The PDK used here is IHP SG13G2 with a modified .lib file: the timing, capacitance and power values were changed, while the .lef, .gds and wire RC files are unchanged. All results below are for the modified .lib, and differ from what the original PDK gives.

<file path="src/rtl/keymgr_op_scheduler.sv">
// Round-robin scheduler sharing the key-manager op port.
// Gates each op on control state, tracks done/timeout, reports ack/err.
module keymgr_op_scheduler #(
  parameter int NUM_REQ        = 2,
  parameter int TIMEOUT_CYCLES = 256,
  parameter int CNT_W          = $clog2(TIMEOUT_CYCLES + 1)
) (
  input  logic                 clk,
  input  logic                 rst,
  input  logic [NUM_REQ-1:0]   req_i,
  input  logic [3*NUM_REQ-1:0] req_op_i,
  output logic [NUM_REQ-1:0]   ack_o,
  output logic [NUM_REQ-1:0]   err_o,
  input  logic [9:0]           ctrl_state_i,
  output logic                 op_start_o,
  output logic [2:0]           op_o,
  input  logic                 op_done_i,
  output logic                 busy_o
);

  localparam int IDX_W = $clog2(NUM_REQ);

  localparam logic [9:0] ST_RESET = 10'b1101100001;
  localparam logic [9:0] ST_INIT  = 10'b0100000100;
  localparam logic [9:0] ST_OWNER = 10'b1101111110;

  localparam logic [2:0] OP_ADV = 3'd0;
  localparam logic [2:0] OP_DIS = 3'd4;

  localparam logic [NUM_REQ-1:0] ONE = NUM_REQ'(1);
  localparam logic [CNT_W-1:0] CNT_MAX = CNT_W'(TIMEOUT_CYCLES - 1);

  typedef enum logic [1:0] {
    IDLE,
    ISSUE,
    RESP
  } state_t;

  state_t           state;
  logic [IDX_W-1:0] rr_ptr;
  logic [IDX_W-1:0] idx;
  logic [CNT_W-1:0] cnt;

  logic [2:0]       req_op [NUM_REQ];
  logic             gnt_vld;
  logic [IDX_W-1:0] gnt_idx;
  logic [IDX_W-1:0] cand;
  logic [2:0]       gnt_op;
  logic             gnt_legal;
  logic [IDX_W-1:0] nxt_ptr;

  function automatic logic op_legal(
    input logic [2:0] op,
    input logic [9:0] st
  );
    logic ok;
    unique case (1'b1)
      (st == ST_OWNER):
        ok = (op <= OP_DIS);
      (st == ST_RESET || st == ST_INIT):
        ok = (op == OP_ADV) || (op == OP_DIS);
      default:
        ok = (op == OP_DIS);
    endcase
    return ok;
  endfunction

  always_comb begin
    for (int k = 0; k < NUM_REQ; k++) begin
      req_op[k] = req_op_i[3*k +: 3];
    end
  end

  // First requester at or above rr_ptr, wrapping.
  always_comb begin
    gnt_vld = 1'b0;
    gnt_idx = '0;
    gnt_op  = '0;
    cand    = '0;
    for (int k = 0; k < NUM_REQ; k++) begin
      cand = IDX_W'((int'(rr_ptr) + k) % NUM_REQ);
      if (!gnt_vld && req_i[cand]) begin
        gnt_vld = 1'b1;
        gnt_idx = cand;
        gnt_op  = req_op[cand];
      end
    end
  end

  assign gnt_legal = op_legal(gnt_op, ctrl_state_i);

  assign nxt_ptr = (idx == IDX_W'(NUM_REQ - 1)) ? '0 : idx + 1'b1;

  always_ff @(posedge clk or posedge rst) begin
    if (rst) begin
      state      <= IDLE;
      rr_ptr     <= '0;
      idx        <= '0;
      cnt        <= '0;
      op_start_o <= 1'b0;
      op_o       <= '0;
      ack_o      <= '0;
      err_o      <= '0;
      busy_o     <= 1'b0;
    end else begin
      ack_o <= '0;
      err_o <= '0;
      unique case (state)
        IDLE: begin
          if (gnt_vld) begin
            idx    <= gnt_idx;
            busy_o <= 1'b1;
            if (gnt_legal) begin
              state      <= ISSUE;
              op_start_o <= 1'b1;
              op_o       <= gnt_op;
            end else begin
              state <= RESP;
              ack_o <= ONE << gnt_idx;
              err_o <= ONE << gnt_idx;
            end
          end
        end
        ISSUE: begin
          if (op_done_i) begin
            state      <= RESP;
            op_start_o <= 1'b0;
            op_o       <= '0;
            ack_o      <= ONE << idx;
          end else if (cnt == CNT_MAX) begin
            state      <= RESP;
            op_start_o <= 1'b0;
            op_o       <= '0;
            ack_o      <= ONE << idx;
            err_o      <= ONE << idx;
          end else begin
            cnt <= cnt + 1'b1;
          end
        end
        RESP: begin
          state  <= IDLE;
          busy_o <= 1'b0;
          cnt    <= '0;
          rr_ptr <= nxt_ptr;
        end
        default: state <= IDLE;
      endcase
    end
  end

endmodule
</file>
<file path="config.mk">
export PLATFORM = ihp-sg13g2
export DESIGN_NAME = keymgr_op_scheduler
export DESIGN_NICKNAME = d
export VERILOG_FILES = /design/src/rtl/keymgr_op_scheduler.sv
export SDC_FILE = /design/constraint.sdc
export NUM_CORES = 1
export LEC_CHECK = 0
export ABC_AREA = 1
export BUFFER_PORTS_ARGS = -buffer_cell sg13g2_buf_4
export CAP_MARGIN = 5
export CORE_UTILIZATION = 57
export CTS_CLUSTER_SIZE = 7
export DETAILED_ROUTE_END_ITERATION = 10
export LIB_FILES = /design/modified/sg13g2_stdcell_typ_1p20V_25C.lib
export PLACE_DENSITY = 0.89
export REMOVE_ABC_BUFFERS = 1
export SETUP_SLACK_MARGIN = 0.3
export SLEW_MARGIN = 15
export SYNTH_ARGS = -nofsm -noshare
export SYNTH_HDL_FRONTEND = slang
export SYNTH_SLANG_ARGS = --single-unit
</file>
<file path="constraint.sdc">
create_clock -name clk -period 2.7 [get_ports clk]
set_clock_uncertainty 0.05 [all_clocks]
set_input_delay 0.135 -clock clk [delete_from_list [all_inputs] [get_ports clk]]
set_output_delay 0.135 -clock clk [all_outputs]
set_load 0.05 [all_outputs]
</file>
<file path="ihp-sg13g2_excerpts/config.mk">
# Some lines of ihp-sg13g2/config.mk
# A value set with ?= is a default, which the design's own settings replace.
export DONT_USE_CELLS += \
sg13g2_lgcp_1 \
sg13g2_sighold \
sg13g2_slgcp_1 \
sg13g2_dfrbp_2
export CORE_MARGIN ?= 17.5
export PLACE_DENSITY ?= 0.65
export MIN_ROUTING_LAYER    ?= Metal2
export MAX_ROUTING_LAYER    ?= Metal5
</file>
<file path="ihp-sg13g2_excerpts/tech.lef">
# Some lines of ihp-sg13g2/lef/sg13g2_tech.lef
LAYER Metal2
  TYPE ROUTING ;
  DIRECTION VERTICAL ;
  PITCH 0.48 ;
  WIDTH 0.20 ;
END Metal2
LAYER Metal3
  TYPE ROUTING ;
  DIRECTION HORIZONTAL ;
  PITCH 0.42 ;
  WIDTH 0.20 ;
END Metal3
LAYER Metal4
  TYPE ROUTING ;
  DIRECTION VERTICAL ;
  PITCH 0.48 ;
  WIDTH 0.20 ;
END Metal4
LAYER Metal5
  TYPE ROUTING ;
  DIRECTION HORIZONTAL ;
  PITCH 0.42 ;
  WIDTH 0.20 ;
END Metal5
# Some lines of ihp-sg13g2/lef/sg13g2_stdcell.lef
SITE CoreSite
  CLASS CORE ;
  SIZE 0.48 BY 3.78 ;
END CoreSite
</file>
<file path="ihp-sg13g2_excerpts/setRC.tcl">
# Some lines of ihp-sg13g2/setRC.tcl
# kohm/um and pF/um, for estimates until the routed wires are extracted.
set_layer_rc -layer Metal2 -resistance 2.53519E-03 -capacitance 1.69121E-04
set_layer_rc -layer Metal3 -resistance 1.54329E-03 -capacitance 1.82832E-04
set_layer_rc -layer Metal4 -resistance 6.31424E-04 -capacitance 1.66454E-04
set_layer_rc -layer Metal5 -resistance 6.84051E-04 -capacitance 8.57431E-05
set_wire_rc -signal -resistance 2.07259E-03 -capacitance 1.73072E-04
set_wire_rc -clock -resistance 2.48603E-03 -capacitance 1.44812E-04
</file>
<file path="ihp-sg13g2_excerpts/modified/cells.lib">
/* modified .lib (not the original values) */
/* Excerpt of the modified library that the flow read. Cells: for some kinds of gate, the type with
   the most total area after synthesis (run 1). Some cells of the worst setup path after layout (run
   1) are included. Some of that path's arcs have their delay table, with only the index points near
   the path's slews and loads. Of an arc's conditions, only those that set its delay on the path are
   kept. Further tables are examples, with their first few index points only. Everything else is
   left out. */
/* /design/modified/sg13g2_stdcell_typ_1p20V_25C.lib (modified) */
library (sg13g2_stdcell_typ_1p20V_25C) {
  delay_model : table_lookup;
  capacitive_load_unit (1,pf);
  leakage_power_unit : "1pW";
  time_unit : "1ns";
  voltage_unit : "1V";
  input_threshold_pct_fall : 50;
  input_threshold_pct_rise : 50;
  nom_voltage : 1.2;
  output_threshold_pct_fall : 50;
  output_threshold_pct_rise : 50;
  slew_lower_threshold_pct_fall : 20;
  slew_lower_threshold_pct_rise : 20;
  slew_upper_threshold_pct_fall : 80;
  slew_upper_threshold_pct_rise : 80;
  power_lut_template (POWER_7x7ds1) {
    variable_1 : input_transition_time;
    variable_2 : total_output_net_capacitance;
  }
  lu_table_template (TIMING_DELAY_7x7ds1) {
    variable_1 : input_net_transition;
    variable_2 : total_output_net_capacitance;
  }
  power_lut_template (passive_POWER_7x1ds1) {
    variable_1 : input_transition_time;
  }
  cell (sg13g2_buf_1) {
    area : 7.2576;
    pin (X) {
      direction : "output";
      function : "A";
      max_capacitance : 0.3;
      timing () {
        related_pin : "A";
        timing_sense : positive_unate;
        timing_type : combinational;
        cell_rise (TIMING_DELAY_7x7ds1) {
          index_1 ("0.0186, 0.0966");
          index_2 ("0.0234, 0.039");
          values ( \
            "0.117621, 0.162069", \
            "0.152213, 0.196733" \
          );
        }
      }
    }
    pin (A) {
      direction : "input";
      capacitance : 0.00217285;
      rise_capacitance : 0.00220102;
      fall_capacitance : 0.00214469;
    }
  }
  cell (sg13g2_buf_8) {
    area : 23.5872;
    cell_leakage_power : 761.959;
    pin (X) {
      direction : "output";
      function : "A";
      max_capacitance : 2.4;
    }
    pin (A) {
      direction : "input";
      capacitance : 0.00822315;
      rise_capacitance : 0.0083605;
      fall_capacitance : 0.00808581;
    }
  }
  cell (sg13g2_dfrbpq_1) {
    area : 48.9888;
    cell_leakage_power : 1072.08;
    pin (Q) {
      direction : "output";
      function : "IQ";
      max_capacitance : 0.3;
      timing () {
        related_pin : "CLK";
        timing_sense : non_unate;
        timing_type : rising_edge;
        cell_rise (TIMING_DELAY_7x7ds1) {
          index_1 ("0.0186, 0.0966");
          index_2 ("0.001, 0.0234, 0.039");
          values ( \
            "0.209458, 0.296885, 0.354928", \
            "0.259803, 0.348001, 0.4062" \
          );
        }
      }
    }
    pin (CLK) {
      direction : "input";
      capacitance : 0.00299125;
      rise_capacitance : 0.0032069;
      fall_capacitance : 0.00273967;
      internal_power () {
        rise_power (passive_POWER_7x1ds1) {
          index_1 ("0.0186, 0.0966, 0.174");
          values ( \
            "0.00773276, 0.00746235, 0.00748083" \
          );
        }
      }
    }
    pin (D) {
      direction : "input";
      capacitance : 0.00153319;
      rise_capacitance : 0.00152229;
      fall_capacitance : 0.0015441;
    }
    pin (RESET_B) {
      direction : "input";
      capacitance : 0.00549359;
      rise_capacitance : 0.00550432;
      fall_capacitance : 0.00548465;
    }
    ff (IQ,IQN) {
      clear : "RESET_B'";
      clocked_on : "CLK";
      next_state : "D";
    }
  }
  cell (sg13g2_inv_1) {
    area : 5.4432;
    cell_leakage_power : 80.0141;
    pin (Y) {
      direction : "output";
      function : "!(A)";
      max_capacitance : 0.3;
      timing () {
        related_pin : "A";
        timing_sense : negative_unate;
        timing_type : combinational;
        cell_rise (TIMING_DELAY_7x7ds1) {
          index_1 ("0.0186, 0.0966");
          index_2 ("0.001, 0.0234, 0.039");
          values ( \
            "0.0283793, 0.117158, 0.176829", \
            "0.0549701, 0.175783, 0.237832" \
          );
        }
      }
    }
    pin (A) {
      direction : "input";
      capacitance : 0.00252336;
      rise_capacitance : 0.0025689;
      fall_capacitance : 0.00247782;
    }
  }
  cell (sg13g2_nand2_1) {
    area : 7.2576;
    cell_leakage_power : 157.616;
    pin (Y) {
      direction : "output";
      function : "!(A*B)";
      max_capacitance : 0.3;
      timing () {
        related_pin : "A";
        timing_sense : negative_unate;
        timing_type : combinational;
        cell_rise (TIMING_DELAY_7x7ds1) {
          index_1 ("0.0186, 0.0966, 0.174, 0.3294");
          index_2 ("0.001, 0.0234");
          values ( \
            "0.0199918, 0.0764371", \
            "0.0384609, 0.113971", \
            "0.0476778, 0.143711", \
            "0.0592547, 0.189803" \
          );
        }
      }
      internal_power () {
        related_pin : "B";
        rise_power (POWER_7x7ds1) {
          index_1 ("0.0186, 0.0966, 0.174");
          index_2 ("0.001, 0.0234");
          values ( \
            "0.00230178, 0.00247588", \
            "0.00212177, 0.00231524", \
            "0.00225905, 0.00224248" \
          );
        }
      }
    }
    pin (A) {
      direction : "input";
      capacitance : 0.00277049;
      rise_capacitance : 0.00281053;
      fall_capacitance : 0.00273045;
    }
    pin (B) {
      direction : "input";
      capacitance : 0.002859;
      rise_capacitance : 0.00297219;
      fall_capacitance : 0.00274579;
    }
  }
  cell (sg13g2_nor2_1) {
    area : 7.2576;
    cell_leakage_power : 121.068;
    pin (Y) {
      direction : "output";
      function : "!(A+B)";
      max_capacitance : 0.3;
    }
    pin (A) {
      direction : "input";
      capacitance : 0.00249336;
      rise_capacitance : 0.00246999;
      fall_capacitance : 0.00251673;
    }
    pin (B) {
      direction : "input";
      capacitance : 0.00239363;
      rise_capacitance : 0.00245407;
      fall_capacitance : 0.00233318;
    }
  }
  cell (sg13g2_nor2b_1) {
    area : 9.072;
    pin (Y) {
      direction : "output";
      function : "!(A+!B_N)";
      max_capacitance : 0.3;
      timing () {
        related_pin : "B_N";
        timing_sense : positive_unate;
        timing_type : combinational;
        cell_rise (TIMING_DELAY_7x7ds1) {
          index_1 ("0.0186, 0.0966");
          index_2 ("0.001, 0.0234");
          values ( \
            "0.0848309, 0.239775", \
            "0.124406, 0.279642" \
          );
        }
      }
    }
    pin (A) {
      direction : "input";
      capacitance : 0.00239725;
      rise_capacitance : 0.00245785;
      fall_capacitance : 0.00233666;
    }
    pin (B_N) {
      direction : "input";
      capacitance : 0.00185806;
      rise_capacitance : 0.00188283;
      fall_capacitance : 0.00183331;
    }
  }
  cell (sg13g2_o21ai_1) {
    area : 9.072;
    cell_leakage_power : 258.346;
    pin (Y) {
      direction : "output";
      function : "!((A1+A2)*B1)";
      max_capacitance : 0.3;
      timing () {
        related_pin : "B1";
        timing_sense : negative_unate;
        timing_type : combinational;
        when : "(!A1 * A2)";
        cell_rise (TIMING_DELAY_7x7ds1) {
          index_1 ("0.0186, 0.0966, 0.174");
          index_2 ("0.001, 0.0234, 0.039");
          values ( \
            "0.025425, 0.100747, 0.151466", \
            "0.0484922, 0.142838, 0.194661", \
            "0.0606369, 0.177947, 0.234013" \
          );
        }
      }
      internal_power () {
        related_pin : "B1";
        rise_power (POWER_7x7ds1) {
          index_1 ("0.0186, 0.0966, 0.174");
          index_2 ("0.001, 0.0234, 0.039");
          values ( \
            "0.00139817, 0.00182217, 0.00181587", \
            "0.00127155, 0.00162731, 0.00165948", \
            "0.00139397, 0.00150788, 0.00162045" \
          );
        }
      }
    }
    pin (A1) {
      direction : "input";
      capacitance : 0.00323669;
      rise_capacitance : 0.00332561;
      fall_capacitance : 0.00314776;
    }
    pin (A2) {
      direction : "input";
      capacitance : 0.00320698;
      rise_capacitance : 0.00338644;
      fall_capacitance : 0.00302751;
    }
    pin (B1) {
      direction : "input";
      capacitance : 0.00308124;
      rise_capacitance : 0.00316764;
      fall_capacitance : 0.00299485;
    }
  }
  cell (sg13g2_or2_1) {
    area : 9.072;
    cell_leakage_power : 141.321;
    pin (X) {
      direction : "output";
      function : "(A+B)";
      max_capacitance : 0.3;
      timing () {
        related_pin : "A";
        timing_sense : positive_unate;
        timing_type : combinational;
        cell_rise (TIMING_DELAY_7x7ds1) {
          index_1 ("0.0186, 0.0966");
          index_2 ("0.001, 0.0234");
          values ( \
            "0.0445297, 0.0966494", \
            "0.073889, 0.126422" \
          );
        }
      }
    }
    pin (A) {
      direction : "input";
      capacitance : 0.00214781;
      rise_capacitance : 0.00213959;
      fall_capacitance : 0.00215603;
    }
    pin (B) {
      direction : "input";
      capacitance : 0.00199849;
      rise_capacitance : 0.0020436;
      fall_capacitance : 0.00195338;
    }
  }
}
</file>
The following results are with the modified .lib, not the original.
# The excerpt's cells in the synthesized netlist (run 1)
# synth_cell_usage
cell_type	n	area_um2
dfrbpq_1	22	1077.8
nand2_1	57	413.7
o21ai_1	20	181.4
inv_1	26	141.5
nor2_1	13	94.3
buf_8	2	47.2
nor2b_1	4	36.3
or2_1	1	9.1
other types (8)	39	372.0
all cells	184	2373.2

# Cell delays on the worst setup path of the routed design (run 1)
# With extracted wires. A load is pins plus wire; the timer also models wire resistance, so a delay can differ from the table's value at that load.
# layout_path_start
path_type	register to register
launch_clock_arrival_ns	0.2068
# layout_arcs
cell_type	pins	edge_in_out	input_wire_delay_ns	input_slew_ns	output_load_pF	arc_delay_ns	out_arrival_ns
dfrbpq_1	CLK to Q	rise to rise	0.0000	0.0759	0.0063	0.2673	0.4741
buf_1	A to X	rise to rise	0.0000	0.0486	0.0366	0.1683	0.6424
inv_2	A to Y	rise to fall	0.0006	0.1577	0.0292	0.1438	0.7868
nand2_1	A to Y	fall to rise	0.0003	0.1108	0.0105	0.0738	0.8608
nand2_1	A to Y	rise to fall	0.0001	0.0588	0.0186	0.1085	0.9694
nand2_1	A to Y	fall to rise	0.0001	0.1049	0.0028	0.0458	1.0152
nor2b_1	B_N to Y	rise to rise	0.0000	0.0344	0.0149	0.1888	1.2041
nand2_1	B to Y	rise to fall	0.0003	0.1623	0.0038	0.0765	1.2808
nand2_1	A to Y	fall to rise	0.0000	0.0439	0.0035	0.0329	1.3137
nand3_1	A to Y	rise to fall	0.0000	0.0258	0.0065	0.0706	1.3844
inv_1	A to Y	fall to rise	0.0000	0.0813	0.0156	0.1242	1.5086
nand3_1	A to Y	rise to fall	0.0002	0.1105	0.0078	0.1036	1.6124
o21ai_1	B1 to Y	fall to rise	0.0001	0.0853	0.0031	0.0539	1.6664
# layout_capture
t_arrival_ns	1.6664
required_time_ns	2.6805
path_slack_ns	1.0142

The following results are with the modified .lib, not the original.
==> results of run 1 <==
## worst register-to-register path: cells and delay by family, from the launching register on
kind,cells,stage delay (ps)
flip-flops,1,270
AO/OA/AOI/OAI,1,50
buffers and inverters,3,430
AND/OR/NAND/NOR,8,700
## power by group through the flow
stage	registers, uW	logic (uW)	clock network, uW
after floorplan	530	239	0
after global placement	442	455	0
after detailed placement	445	469	0
after CTS	438	472	130
after global routing	445	528	142
final	438	471	127
## layout by cell type, fill, tap and decap left out
| master | n |
|---|---|
| buf_1 | 4 |
| buf_2 | 5 |
| buf_4 | 31 |
| dfrbpq_1 | 22 |
| inv_1 | 26 |
| inv_2 | 3 |
| nand2_1 | 57 |
| nand2_2 | 4 |
| nand2b_1 | 9 |
| nand3_1 | 13 |
| nand3b_1 | 2 |
| nand4_1 | 1 |
| nor2_1 | 13 |
| nor2_2 | 4 |
| nor2b_1 | 4 |
| nor3_1 | 3 |
| o21ai_1 | 20 |
| or2_1 | 1 |
## flip-flops by register name, summed over array words and instances, names as in the netlist
name,count
err_o,2
op_start_o,1
op_o,3
state,2
ack_o,2
cnt,9
idx,1
rr_ptr,1
busy_o,1
## path summary, 6_finish.rpt
path                          start        to  slack, ps  cells past startpoint
max in group asynchronous       rst  err_o[1]       1740                      4
hold reg to reg             op_o[2]   op_o[2]        320                      2
setup reg to reg             rr_ptr  ack_o[0]       1010                     12
hold / removal             req_i[0]  ack_o[0]         80                      3
setup / recovery             rr_ptr  ack_o[0]       1010                     12
min in group asynchronous       rst   op_o[0]        340                      2
## stage by stage
stage	hold WS [ps]	total power [uW]	area [um2]	setup WS (ps)
2_1_floorplan	206	769	2330	1390
3_3_place_gp	288	896	2780	1130
3_5_place_dp	296	914	2780	1040
4_1_cts	74.4	1040	2850	990
5_1_grt	73.6	1120	2850	740
6_report	80.6	1040	2850	1010
## routing by layer
layer	up-vias	track usage (%)	part of all wire [%]
Metal1	659	-	-
Metal2	537	18.1	54
Metal3	36	10.2	43
Metal4	0	0	3.4
Metal5	-	0	0
## final cells by class
cell class | count | area, um2 | area share [%]
multi-input combinational | 131 | 1090 | 38.1
clock buffer | 7 | 74.4 | 2.61
timing repair buffer | 33 | 450 | 15.8
sequential | 22 | 1080 | 37.8
inverter | 29 | 163 | 5.73
## cells by family (layout without fill, tap and decap cells)
logic type / after synthesis / after routing / share of synthesized area, %
compound gates: 20 / 20 / 7.65
buf+inv: 31 / 69 / 8.87
flops: 22 / 22 / 45.4
simple gates: 111 / 111 / 38.1
==> key figures, run 1 <==
Routing
  – Total wire length: 4350 um
  – First drt pass iteration count: 4
  – Wire per inst: 19.6 um
  – Metal3 wire length: 1870 um
  – Drt drc: 0
  – Drt first-iter violations: 120
  – Metal4 wire length: 148 um
  – Routed vias: 1,232
  – Antenna-violating nets left: 0
  – Wl on Metal2: 2340 um
  – Vias per cell: 5.55

Power
  – Leakage: approximately 0.14 uW
  – Pwr per Cell Area: 363 nW/um2
  – Clock power share: 12.2%
  – Switching Fraction: about two fifths
  – Seq pwr share: 42.3%
  – Max VDD drop: 3.39 mV
  – Cell Int Power: ~630 uW
  – Psw: about 400 uW
  – Combinational Power Share: 45.5%

Clocking
  – CTS Buffer Depth: 2
  – Worst skew pair latency: 210 ps
  – CTS clock-pin slew for the worst setup and hold paths: 80 ps
  – # Post-CTS Setup Buffers: 0
  – TritonCTS clock tree: built
  – H-tree depth: 2
  – Post-CTS Hold Buffers: 0
  – Clk sinks: 22
  – CTS root buf: buf_2
  – Post-CTS resize count: 0
  – Num CTS Buffers: 5

Critical path
  – WS Path Type: flop to flop
  – Crit path max-delay family: simple AND/OR/NAND/NOR gates
  – Worst Path Max Fanout: 8
  – Most common cell on crit path: nand2_1
  – Crit-path max cell delay: around 270 ps
  – Worst path bufs/invs: 3
  – Critical Path RT: between 2000 and 3000 ps
  – Critical Path Source Type: flop
  – Crit path cell chain: buf_1 -> inv_2 -> nand2_1 -> nand2_1 -> nand2_1 -> nor2b_1 -> nand2_1 -> nand2_1 -> nand3_1 -> inv_1 -> nand3_1 -> o21ai_1
  – Crit-path slowest cell: dfrbpq_1
  – CP endpoint kind: flop
  – Critical path data arrival time: between 1500 and 2000 ps

STA
  – Worst slew pin tran: 248 ps
  – Setup TNS: 0 ps
  – Max-slew violations: 0
  – Tcrit/Tclk final: 62.4%
  – F_max: 593 MHz
  – RSZ-0062 raised after global routing: no
  – Max-fanout violation count: 0
  – Endpoints failing setup: 0
  – Hold Violations, Final: 0
  – Slew HR: 90.1%
  – Tmin final: ~1700 ps

Layout
  – Fin nets: 243
  – Share of layout cells above drive strength 1: 21.2%
  – Finished Core Util: 73.8%
  – Non-Filler Instances: 222
  – Synth-to-Final Area Change: 20.1%
  – N_diodes: 0
  – # fillers: 179

Placement
  – Final GP Congestion: 0.549
  – Post-Place Cells: 215
  – # port buffers: 29
  – Detailed placer's ending HPWL: 3670 um

Logic synthesis
  – Count leader, synth: nand2_1
  – Netlist cell types: 16
  – Yosys warnings: 1
  – Mapped Cells: 184
  – Synth cell count leaders: 57 x nand2_1, 26 x inv_1, 22 x dfrbpq_1, 20 x o21ai_1
  – Top-area cell type share of the netlist area: 45.4%
  – Top_reg_cell synth: dfrbpq_1
  – Synth area leader: dfrbpq_1
  – Yosys reg bits: 22
  – Avg Cell Area, Syn: ~13 um2
  – Mapped Area: around 2400 um2
  – Post-synthesis sequential area ratio: 45.4%
  – Top cells by area, synth: dfrbpq_1 45%, nand2_1 17%, o21ai_1 7.6%, inv_1 6.0%, nand3_1 5.0%

GRT
  – Grt total ovfl: 0
  – Initial antenna violation count: 0
  – First-pass GRT wire length: between 7000 and 8000 um
  – Maximum number of pins on one net before global-route repair: 9
  – Vias in the first global route: 1,225
  – GRT Util Overall: 6.83%

Floorplanning
  – Die area: 9910 um2
  – Die width: 99.5 um
  – Initial core utilization: 61.5%
  – Chip Height: around 100 um
  – IO Pins: 30
  – Tapcells: 0
  – Core area: 3860 um2
  – Cell Rows: 16

Run
  – Max cap viols: 0

Worst hold path
  – Worst Hold Class: input pin to flop

Status
  – Status: completed
(Power assumes the default switching activity.)
==> inputs of run 2 (changes only) <==
--- a/config.mk
+++ b/config.mk
@@ -8,11 +8,11 @@
 export ABC_AREA = 1
 export BUFFER_PORTS_ARGS = -buffer_cell sg13g2_buf_4
 export CAP_MARGIN = 5
-export CORE_UTILIZATION = 57
+export CORE_UTILIZATION = 49
 export CTS_CLUSTER_SIZE = 7
 export DETAILED_ROUTE_END_ITERATION = 10
 export LIB_FILES = /design/modified/sg13g2_stdcell_typ_1p20V_25C.lib
-export PLACE_DENSITY = 0.89
+export PLACE_DENSITY = 0.81
 export REMOVE_ABC_BUFFERS = 1
 export SETUP_SLACK_MARGIN = 0.3
 export SLEW_MARGIN = 15
==> constraint.sdc (replaced) <==
create_clock -name clk -period 1.5 [get_ports clk]
set_clock_uncertainty 0.05 [all_clocks]
set_input_delay 0.075 -clock clk [delete_from_list [all_inputs] [get_ports clk]]
set_output_delay 0.075 -clock clk [all_outputs]
set_load 0.05 [all_outputs]
The following results are with the modified .lib, not the original.
==> run 2 against run 1 <==
Against the previous run: critical path depth shrank 2; cell count grew 13%; largest power group unchanged; flip-flop and latch count is the same; register-to-register slack lost 880 ps; fmax grew 23%; critical path type unchanged; highest routed layer unchanged; sequential share of layout area shrank 3.9 points; clock power grew 76%; final area grew 12%; combinational power grew 110%; global-route usage shrank 0.66 points.
==> key figures, run 2 (synthesis gave the netlist of run 1 again) <==
Status
  – Status: completed

STA
  – Worst slew pin tran: 273 ps
  – F_max: ~730 MHz
  – Slew HR: 89.1%
  – Hold Violations, Final: 0
  – RSZ-0062 raised after global routing: yes
  – Tcrit/Tclk final: 91.2%
  – Max-slew violations: 0
  – Tmin final: 1370 ps
  – Setup TNS: 0 ps
  – Max-fanout violation count: 0
  – Endpoints failing setup: 0

GRT
  – Initial antenna violation count: 0
  – Vias in the first global route: between 1k and 1.5k
  – Grt total ovfl: 0
  – Maximum number of pins on one net before global-route repair: 9
  – First-pass GRT wire length: 7430 um
  – GRT Util Overall: 6.17%

Routing
  – Total wire length: roughly 4800 um
  – Wire per inst: between 15 and 20 um
  – Antenna-violating nets left: 0
  – Metal4 wire length: 420 um
  – Wl on Metal2: ~2500 um
  – Drt drc: 0
  – Drt first-iter violations: 88
  – Metal3 wire length: 1920 um
  – First drt pass iteration count: 4
  – Vias per cell: approximately 5.6
  – Routed vias: 1,391

Worst hold path
  – Worst Hold Class: input pin to flop
  – Min-Delay Path Depth: 3
  – Hold EP: err_o[0]
  – Hold path start: req_i[0]

Critical path
  – Worst path bufs/invs: 0
  – Critical Path Source Type: flop
  – Reg2reg setup slack: 130 ps
  – CP endpoint kind: flop
  – Worst R2R Start: cnt[1]
  – Crit-path max cell delay: 280 ps
  – Crit path max-delay family: simple AND/OR/NAND/NOR gates
  – Crit-path slowest cell: dfrbpq_2
  – Most common cell on crit path: nor2_2
  – WS Path Type: flop to flop
  – Worst Path Max Fanout: 4
  – Crit path cell chain: nand2_2 -> nor2_2 -> nand4_1 -> nor2_2 -> nand3_1 -> nand3_1 -> nand2_2 -> nor2_2 -> nand2b_1 -> nand2_1
  – Cells on worst reg2reg path: 10
  – Reg2reg end: op_o[2]
  – Critical path data arrival time: 1370 ps
  – Critical Path RT: around 1500 ps

Placement
  – Post-Place Cells: 216
  – # port buffers: 29
  – Detailed placer's ending HPWL: ~3200 um
  – Final GP Congestion: 0.487

Layout
  – Top reg by flops: cnt
  – Commonest non-fill, non-tap cell in the layout: nand2_1
  – Non-Filler Instances: 250
  – N_diodes: 0
  – Most frequent cells in the layout: 47 x nand2_1, 31 x buf_4, 26 x buf_1, 22 x inv_1, 20 x o21ai_1
  – Largest regs: cnt (9), op_o (3)
  – Fin nets: around 270
  – Synth-to-Final Area Change: 34.7%
  – Max reg flops: 9
  – Share of layout cells above drive strength 1: 31.2%

Floorplanning
  – Die width: 105 um
  – Initial core utilization: 50.5%
  – Cell Rows: 18
  – IO Pins: 30
  – Chip Height: 105 um
  – Tapcells: 0
  – Core area: around 4700 um2
  – Die area: 10,900 um2

Power
  – Pwr per Cell Area: 633 nW/um2
  – Max VDD drop: 6.46 mV
  – Leakage: 0.192 uW

Clocking
  – TritonCTS clock tree: built
  – CTS clock-pin slew for the worst setup and hold paths: 70 ps
  – Post-CTS Hold Buffers: 0
  – Worst skew pair latency: 210 ps
  – H-tree depth: 2
  – Num CTS Buffers: 5
  – Clk sinks: 22
  – CTS Buffer Depth: 2
  – CTS root buf: buf_2

Run
  – Max cap viols: 0
==> run 2: cell types whose count changed in the layout (fill, tap and decap cells not counted), moves of 4 or more <==
cell     change
buf_1       +22
nand2_1     -10
nand2_2     +10
inv_1        -4
nor2_1       -4
nor2_2       +4
==> run 2: area by class of cell <==
class | instances | area [um2]
repair buffers | 61 | 708
fillers | 237 | 1510
clock buffers | 7 | 74.4
flip-flops and latches | 22 | 1080
multi-input cells | 131 | 1160
inverters | 29 | 174
==> run 2: worst register-to-register path, delay by kind of cell (launching register included) <==
family	cells	stage delay, ps
AND/OR/NAND/NOR	10	880
flip-flops	1	280
==> run 2: repair_timing <==
| action | CTS | global route |
|---|---|---|
| resized for setup | 19 | 16 |
| setup endpoints to repair | 19 | 19 |
| setup buffers | 20 | 7 |
| pin swaps | 11 | 11 |
==> run 2: stage by stage <==
step | worst slack, ps | cell area, um2 | power [uW] | hold WS (ps) | util [%]
after floorplan | 191 | 2330 | 1380 | 146 | -
after global placement | 108 | 2780 | 1620 | 228 | 59.2
after detailed placement | 34.8 | 2780 | 1640 | 239 | 59.2
after CTS | 176 | 3060 | 1930 | 7.97 | 65.1
after global routing | 41.1 | 3200 | 2170 | -4.11 | 68.0
final | 132 | 3200 | 2020 | 13.2 | 68.0
==> run 2: worst max path at each step <==
| stage | start | end | slack, ps | depth (start not counted) |
|---|---|---|---|---|
| after CTS | cnt[1] | op_o[2] | 180 | 10 |
| final | cnt[1] | op_o[2] | 130 | 10 |
| after global placement | cnt[0] | cnt[7] | 110 | 12 |
| after floorplan | cnt[0] | op_o[0] | 190 | 10 |
| after detailed placement | cnt[0] | cnt[1] | 30 | 8 |
| after global routing | cnt[0] | op_o[2] | 40 | 10 |
==> run 2: routing by layer <==
metal | part of all wire (%) | track usage [%]
Metal2 | 51 | 16.2
Metal3 | 40 | 9.02
Metal4 | 8.7 | 0.406
Metal5 | 0 | 0
==> run 2: where the power goes <==
group | switching [uW] | internal, uW | total [uW]
clock network | 127 | 97.1 | 224
logic | 590 | 405 | 995
registers | 70.9 | 734 | 805
total | 788 | 1240 | 2020
==> inputs of run 3 (changes only) <==
--- a/config.mk
+++ b/config.mk
@@ -8,11 +8,12 @@
 export ABC_AREA = 1
 export BUFFER_PORTS_ARGS = -buffer_cell sg13g2_buf_4
 export CAP_MARGIN = 5
-export CORE_UTILIZATION = 49
+export CORE_UTILIZATION = 51
+export CTS_BUF_LIST = sg13g2_buf_8
 export CTS_CLUSTER_SIZE = 7
 export DETAILED_ROUTE_END_ITERATION = 10
 export LIB_FILES = /design/modified/sg13g2_stdcell_typ_1p20V_25C.lib
-export PLACE_DENSITY = 0.81
+export PLACE_DENSITY = 0.84
 export REMOVE_ABC_BUFFERS = 1
 export SETUP_SLACK_MARGIN = 0.3
 export SLEW_MARGIN = 15
The following results are with the modified .lib, not the original.
==> run 3 against run 2 <==
Against the previous run: critical path depth grew 4; global-route usage increased by 2.2 points; highest routed layer unchanged; largest cell class unchanged; largest power group unchanged; setup slack worse by 120 ps.
==> key figures, run 3 (synthesis gave the netlist of run 1 again) <==
Status
  – Status: completed

Layout
  – Fin nets: just under 300
  – N_diodes: 0
  – Most frequent cells in the layout: 43 x buf_1, 33 x nand2_1, 29 x buf_4, 28 x nand2_2, 22 x inv_1
  – Max reg flops: 9
  – Synth-to-Final Area Change: 47.9%
  – Top reg by flops: cnt
  – Largest regs: cnt (9), op_o (3)
  – Commonest non-fill, non-tap cell in the layout: buf_1
  – Finished Core Util: 80.7%
  – Share of layout cells above drive strength 1: 36.0%
  – Non-Filler Instances: 272

Critical path
  – Critical Path RT: ~1500 ps
  – Crit path max-delay family: simple AND/OR/NAND/NOR gates
  – Reg2reg setup slack: between 10 and 15 ps
  – Reg2reg end: cnt[7]
  – Critical Path Source Type: flop
  – Worst Path Max Fanout: 3
  – Crit-path slowest cell: dfrbpq_1
  – Worst R2R Start: cnt[2]
  – Critical path data arrival time: 1430 ps
  – Worst path bufs/invs: 7
  – WS Path Type: flop to flop
  – CP endpoint kind: flop
  – Crit path cell chain: inv_2 -> nor2_2 -> nand4_1 -> nor2_2 -> buf_1 -> buf_1 -> buf_1 -> buf_2 -> nand2_1 -> nand2b_1 -> nand2_2 -> inv_2 -> nand2_2 -> inv_2
  – Crit-path max cell delay: 240 ps
  – Cells on worst reg2reg path: 14

Floorplanning
  – Die area: 10,700 um2
  – Core area: around 4300 um2
  – Die width: between 100 and 150 um
  – Chip Height: 103 um
  – IO Pins: 30
  – Initial core utilization: a little over half
  – Cell Rows: 17
  – Tapcells: 0

Clocking
  – H-tree depth: 2
  – Post-CTS Hold Buffers: 0
  – CTS clock-pin slew for the worst setup and hold paths: 30 ps
  – TritonCTS clock tree: built
  – Clk sinks: 22
  – Worst skew pair latency: 150 ps
  – Num CTS Buffers: 5
  – CTS root buf: buf_8
  – CTS Buffer Depth: 2

STA
  – Tmin final: approximately 1500 ps
  – Tcrit/Tclk final: slightly below 100%
  – Max-slew violations: 0
  – Max-fanout violation count: 0
  – Hold Violations, Final: 0
  – Endpoints failing setup: 0
  – Worst slew pin tran: 240 ps
  – F_max: just under 700 MHz
  – RSZ-0062 raised after global routing: yes
  – Slew HR: 90.4%

Worst hold path
  – Worst Hold Class: input pin to flop
  – Hold EP: err_o[0]
  – Hold path start: req_i[0]
  – Min-Delay Path Depth: 3

GRT
  – Maximum number of pins on one net before global-route repair: 9
  – GRT Util Overall: 8.42%
  – Grt total ovfl: 0
  – Initial antenna violation count: 0
  – Vias in the first global route: 1,603
  – First-pass GRT wire length: 9850 um

Routing
  – Total wire length: 6750 um
  – Drt first-iter violations: 168
  – Drt drc: 0
  – Routed vias: about 1.6k
  – Wire per inst: 24.8 um
  – Vias per cell: ~6.0
  – Antenna-violating nets left: 0
  – First drt pass iteration count: 6

Power
  – Pwr per Cell Area: between 600 and 700 nW/um2
  – Max VDD drop: between 10 and 15 mV
  – Leakage: 0.143 uW

Placement
  – Final GP Congestion: 0.547
  – Post-Place Cells: around 220
  – # port buffers: 29
  – Detailed placer's ending HPWL: 3900 um

Run
  – Max cap viols: 0
==> run 3: worst min-delay path, delay by kind of cell <==
family,cells,cell delay (ps)
buffers and inverters,1,60
and+or+nand+nor,2,100
==> run 3: worst max-delay path by stage <==
| stage | start | to | slack (ps) | depth (start not counted) |
|---|---|---|---|---|
| 2_1_floorplan | cnt[0] | op_o[0] | 190 | 10 |
| 3_3_place_gp | rr_ptr | ack_o[0] | 120 | 11 |
| 3_5_place_dp | cnt[0] | cnt[6] | 70 | 8 |
| 4_1_cts | cnt[1] | cnt[6] | 160 | 13 |
| 5_1_grt | cnt[2] | cnt[7] | -60 | 14 |
| 6_report | cnt[2] | cnt[7] | 10 | 14 |
==> run 3: repair_timing <==
item / 4_1_cts / 5_1_grt
pin swaps: 19 / 19
gates resized for setup: 33 / 27
endpoints found under the setup margin: 19 / 19
setup buffers: 35 / 11
==> run 3: cell type report <==
class / instances / area (um2)
flip-flops and latches: 22 / 1080
clock buffers: 5 / 118
multi-input cells: 131 / 1210
clock inverters: 2 / 10.9
inverters: 29 / 181
fillers: 156 / 838
repair buffers: 83 / 905
==> run 3: metrics by stage <==
step	setup TNS [ps]	cell area [um2]	hold slack (ps)	worst slack [ps]	power [uW]
finish	0	3510	88.9	12.6	2430
global route	-450	3510	99.2	-62.0	2580
CTS	0	3310	87.6	159	2240
detailed placement	0	2810	237	71.8	1670
global placement	0	2810	232	121	1630
floorplan	0	2330	146	191	1380
==> run 3: per-layer routing <==
metal / up-vias / track usage (%) / routed length (um)
Metal3: 137 / 11.7 / 2690
Metal5: - / 0 / 0
Metal2: 741 / 21.4 / 3100
Metal4: 0 / 2.16 / 953
Metal1: 763 / - / -
==> run 3: where the power goes <==
part           internal [uW]  switching, uW
clock                    214            167
combinational            499            728
sequential               741           80.5
